==> config.mk <==
export PLATFORM = asap7
export DESIGN_NAME = stream_deserializer_flat
export DESIGN_NICKNAME = d
export VERILOG_FILES = /design/src/rtl/stream_deserializer_if.sv /design/src/rtl/stream_deserializer.sv /design/src/flat_wrapper.sv
export SDC_FILE = /design/constraint.sdc
export NUM_CORES = 1
export LEC_CHECK = 0
export BUFFER_PORTS_ARGS = -buffer_cell BUFx4_ASAP7_75t_R
export CAP_MARGIN = 25
export CORE_ASPECT_RATIO = 0.9
export CORE_MARGIN = 0.5
export CORE_UTILIZATION = 28
export CORNER = TC
export DETAILED_ROUTE_END_ITERATION = 8
export PLACE_DENSITY_LB_ADDON = 0.3
export SKIP_CTS_REPAIR_TIMING = 1
export SKIP_LAST_GASP = 1
export SLEW_MARGIN = 20
export SYNTH_ARGS = -nofsm -noshare
export SYNTH_HDL_FRONTEND = slang
export SYNTH_SLANG_ARGS = --single-unit
==> constraint.sdc <==
# times in ps, capacitances in fF
create_clock -name clk -period 600 [get_ports clk]
set_input_delay 150 -clock clk [delete_from_list [all_inputs] [get_ports clk]]
set_output_delay 150 -clock clk [all_outputs]
set_load 0.5 [all_outputs]
==> src/rtl/stream_deserializer_if.sv <==
// Handshake bundle for stream_deserializer: narrow beat stream in, wide word stream out.
// The design sits on the slave modport; whoever feeds and drains it uses master.
interface stream_deserializer_if #(
    parameter int Nbeats = 4,
    parameter int Nbits  = 8
);
    logic                    in_valid;
    logic                    in_ready;
    logic [Nbits-1:0]        in_data;
    logic                    out_valid;
    logic                    out_ready;
    logic [Nbeats*Nbits-1:0] out_data;

    modport slave (
        input  in_valid, in_data, out_ready,
        output in_ready, out_valid, out_data
    );

    modport master (
        output in_valid, in_data, out_ready,
        input  in_ready, out_valid, out_data
    );
endinterface

==> src/rtl/stream_deserializer.sv <==
// Collects Nbeats narrow beats into one wide word; assembly and output registers are
// separate so a new word can be gathered while the previous one waits downstream.
module stream_deserializer #(
    parameter int Nbeats = 4,
    parameter int Nbits  = 8
) (
    input  logic           clk,
    input  logic           reset,
    stream_deserializer_if.slave bus
);
    localparam int CNT_W = (Nbeats > 1) ? $clog2(Nbeats) : 1;
    localparam logic [CNT_W-1:0] LAST = CNT_W'(Nbeats - 1);

    logic [CNT_W-1:0]        r_cnt;
    logic                    r_out_valid;
    logic [Nbeats*Nbits-1:0] r_out_data;
    logic [Nbeats*Nbits-1:0] w_word;
    logic                    w_last;
    logic                    w_in_ready;
    logic                    w_in_fire;
    logic                    w_out_fire;

    assign w_last     = (r_cnt == LAST);
    // Only the final beat can stall; it may enter when the output slot drains this cycle.
    assign w_in_ready = !w_last || !r_out_valid || bus.out_ready;
    assign w_in_fire  = bus.in_valid && w_in_ready;
    assign w_out_fire = r_out_valid && bus.out_ready;

    assign bus.in_ready  = w_in_ready;
    assign bus.out_valid = r_out_valid;
    assign bus.out_data  = r_out_data;

    generate
        if (Nbeats > 1) begin : g_asm
            logic [(Nbeats-1)*Nbits-1:0] r_asm;

            always_ff @(posedge clk or posedge reset) begin
                if (reset) begin
                    r_asm <= '0;
                end else if (w_in_fire && !w_last) begin
                    for (int i = 0; i < Nbeats - 1; i++) begin
                        if (r_cnt == CNT_W'(i)) begin
                            r_asm[i*Nbits +: Nbits] <= bus.in_data;
                        end
                    end
                end
            end

            // The final beat goes straight into the top slice, never via the assembly register.
            assign w_word = {bus.in_data, r_asm};
        end else begin : g_noasm
            assign w_word = bus.in_data;
        end
    endgenerate

    always_ff @(posedge clk or posedge reset) begin
        if (reset) begin
            r_cnt <= '0;
        end else if (w_in_fire) begin
            r_cnt <= w_last ? '0 : r_cnt + CNT_W'(1);
        end
    end

    always_ff @(posedge clk or posedge reset) begin
        if (reset) begin
            r_out_valid <= 1'b0;
            r_out_data  <= '0;
        end else if (w_in_fire && w_last) begin
            r_out_valid <= 1'b1;
            r_out_data  <= w_word;
        end else if (w_out_fire) begin
            r_out_valid <= 1'b0;
        end
    end
endmodule

==> src/flat_wrapper.sv <==
// flat-port wrapper written by rule: the top's interface ports become plain ports
module stream_deserializer_flat 
#(
    parameter int Nbeats = 4,
    parameter int Nbits  = 8
)
  (clk, reset, bus_in_valid, bus_in_data, bus_out_ready, bus_in_ready, bus_out_valid, bus_out_data);
  stream_deserializer_if #(.Nbeats(Nbeats), .Nbits(Nbits)) bus_i ();
  input  logic clk;
  input  logic reset;
  input wire logic [$bits(bus_i.in_valid)-1:0] bus_in_valid;
  input wire logic [$bits(bus_i.in_data)-1:0] bus_in_data;
  input wire logic [$bits(bus_i.out_ready)-1:0] bus_out_ready;
  output wire logic [$bits(bus_i.in_ready)-1:0] bus_in_ready;
  output wire logic [$bits(bus_i.out_valid)-1:0] bus_out_valid;
  output wire logic [$bits(bus_i.out_data)-1:0] bus_out_data;
  assign bus_i.in_valid = bus_in_valid;
  assign bus_i.in_data = bus_in_data;
  assign bus_i.out_ready = bus_out_ready;
  assign bus_in_ready = bus_i.in_ready;
  assign bus_out_valid = bus_i.out_valid;
  assign bus_out_data = bus_i.out_data;
  stream_deserializer #(.Nbeats(Nbeats), .Nbits(Nbits)) u_core (.clk(clk), .reset(reset), .bus(bus_i));
endmodule
==> run metrics <==
status=completed; Post-synth top flop=DFFASRHQNx1; Most Frequent Cell on Critical Path=BUFx4; area delta synth->final=24.4%; Crit. End Element=output port; post-place setup slack=200 ps; share of cells above drive strength 1=0.312; CP max FO=3; Post-Synthesis Cell Area=40.3 sq um; Period minus WS final=401 ps; M4 Wirelength=73 um; final-layout fill cell count=719; number of global-route vias before repair=2539; crit path kind=in2out; IO buf count=45; gr ovfl total=0; most common cell in the synthesized netlist=INVx1; Hold Crit Start=u_core.g_asm.r_asm[11]; H-tree levels=3; Worst R2R Setup Slack=288 ps; worst r2r path cells=4; Post-Synthesis Cells=275; clock transition at the registers of the reported paths=19 ps; final worst setup slack=199 ps; Setup violations, final=0; fmax=2.50 GHz; Worst Tran Pin Value=210 ps; WHS Path Cells=1; top cells by count, synth=INVx1, DFFASRHQNx1, OA21x2; worst ir drop on vdd=0.00218 V; Max-Cap Viols=0; Die Y=12.4 um; first-pass GRT wire length=1.24 mm; Final ANT Viol Nets=0; M2 wire length=326 um; count of unique library cells instantiated by Yosys=17; num ports=46; reg-to-reg startpoint=u_core.r_cnt[1]; Slew Limit Fails=0; vias per cell=6.03; CP max stage delay=49 ps; RSZ-0062 raised after global routing=false; Crit path required time=450 ps; gpl congestion=0.521; CORE AREA=143 sq um; total global-route track usage=0.0603; Antenna diodes=0; FP Rows=42; worst hold path type=reg2reg; area leader, netlist=DFFASRHQNx1; sequential area share after synthesis=0.555; die width=13.7 um; Layout Nets=382; largest net degree at the start of global routing=53; CP startpoint kind=primary input; top post-synthesis cells by area=DFFASRHQNx1, OA21x2, OR5x1, INVx1, BUFx2; Fin. Hold Viols=0; Root Buffer=BUFx4; WL final=774 um; total power density per cell area=10400 nW/um^2; setup TNS=0 ps; die area=169 sq um; #FFs+latches synth=59; # DRC=0; DP HPWL=522 um; CTS Buf Count=9; CP arrival=251 ps; syn avg cell area=0.147 sq um; Rel. slew slack=0.343; FF-to-FF End=u_core.bus.out_data[19]; Crit-path slowest cell=OR4x2; post-route clock period utilization=0.668; crit path cell chain=BUFx4 -> OR4x2 -> BUFx4; Leak Pwr=0.0334 uW; TritonCTS clock tree=done; Yosys warnings=1; M3 Routed Length=359 um; Critical Path Start=bus_out_ready; clock skew=3.73 ps; DR WL/cell=1.69 um; Starting Density=0.283; Final Power=523 uW; Initial DRC Count=32; Min-Delay Endpoint=u_core.g_asm.r_asm[11]; async set-reset flop share out of synthesis=1.00; clk buf depth=2; vias=2769; drt pass-1 iters=4; post-synth top area share=0.555; clock sink count=59; worst skew pair latency=61 ps
-- registers in the layout, summed over array words and instances, names as in the netlist --
name and count:
u_core.bus.out_data 32, u_core.bus.out_valid 1, u_core.g_asm.r_asm 24, u_core.r_cnt 2
-- layout by cell type, fill, tap and decap left out --
| cell type | synthesis | final |
|---|---|---|
| INVx1 | 69 | 68 |
| DFFASRHQNx1 | 59 | 59 |
| TIEHIx1 | 1 | 59 |
| BUFx4 | 0 | 54 |
| OA21x2 | 49 | 49 |
| OR5x1 | 32 | 32 |
| NAND2x1 | 9 | 9 |
| OR3x1 | 9 | 9 |
| AOI21x1 | 9 | 9 |
| AND4x1 | 8 | 8 |
| NOR2x1 | 3 | 3 |
| BUFx2 | 18 | 3 |
| BUFx3 | 0 | 3 |
| BUFx8 | 0 | 2 |
| BUFx10 | 0 | 2 |
| OR4x2 | 1 | 1 |
| AND4x2 | 1 | 1 |
| NAND3x1 | 1 | 1 |
| OR2x2 | 1 | 1 |
| AND3x1 | 1 | 1 |
| INVx2 | 0 | 1 |
-- worst max-delay path by stage --
| stage | endpoint | cells after the start | slack [ps] |
|---|---|---|---|
| floorplan | bus_in_ready | 1 | 255 |
| global placement | bus_in_ready | 3 | 201 |
| detailed placement | bus_in_ready | 3 | 200 |
| CTS | bus_in_ready | 3 | 200 |
| global route | bus_in_ready | 3 | 199 |
| finish | bus_in_ready | 3 | 199 |
-- cell families (layout without fill, tap and decap cells) --
kind of cell | count (synthesis) | after routing | share of synthesized area
simple gates | 66 | 66 | 0.172
flops | 59 | 59 | 0.555
other cells | 1 | 59 | 0.00108
compound gates | 58 | 58 | 0.150
buf+inv | 91 | 133 | 0.122
-- per-stage QoR --
| stage | hold slack, ps | std cells | cell area [sq um] | util |
|---|---|---|---|---|
| 3_5_place_dp | 58.8 | 443 | 48.3 | 0.338 |
| 6_report | 57.5 | 459 | 50.2 | 0.352 |
| 5_1_grt | 60.3 | 459 | 50.2 | 0.352 |
| 4_1_cts | 58.4 | 459 | 50.2 | 0.352 |
| 2_1_floorplan | 56.2 | 333 | 42.9 | - |
| 3_3_place_gp | 58.5 | 443 | 48.3 | 0.338 |
-- routing by layer --
| metal | up-vias | GRT usage | part of all wire |
|---|---|---|---|
| M5 | 0 | 0.0168 | 0.018 |
| M1 | 1052 | - | - |
| M4 | 28 | 0.0255 | 0.094 |
| M7 | - | 0 | 0 |
| M3 | 158 | 0.109 | 0.46 |
| M2 | 1531 | 0.146 | 0.42 |
| M6 | 0 | 0 | 0 |
-- report_power, final --
part           leakage (uW)  internal (uW)  switching [uW]
Clock               0.00237           56.6            39.7
Sequential           0.0113            197            22.6
Combinational        0.0197            114            94.2
-- worst max-delay path, delay by kind of cell --
| family | cells | cell delay (ps) |
|---|---|---|
| AND/OR/NAND/NOR | 1 | 49 |
| buffers and inverters | 2 | 52 |
-- area by class of cell --
class | count | area [sq um] | area share
clock buffer | 16 | 1.90 | 0.0378
sequential | 59 | 22.4 | 0.446
multi-input combinational | 124 | 13.0 | 0.259
tie | 59 | 2.58 | 0.0514
timing repair buffer | 48 | 4.86 | 0.0967
inverter | 69 | 3.03 | 0.0604
tap | 84 | 2.45 | 0.0488
Note: power is estimated with default switching activity, not from simulation.
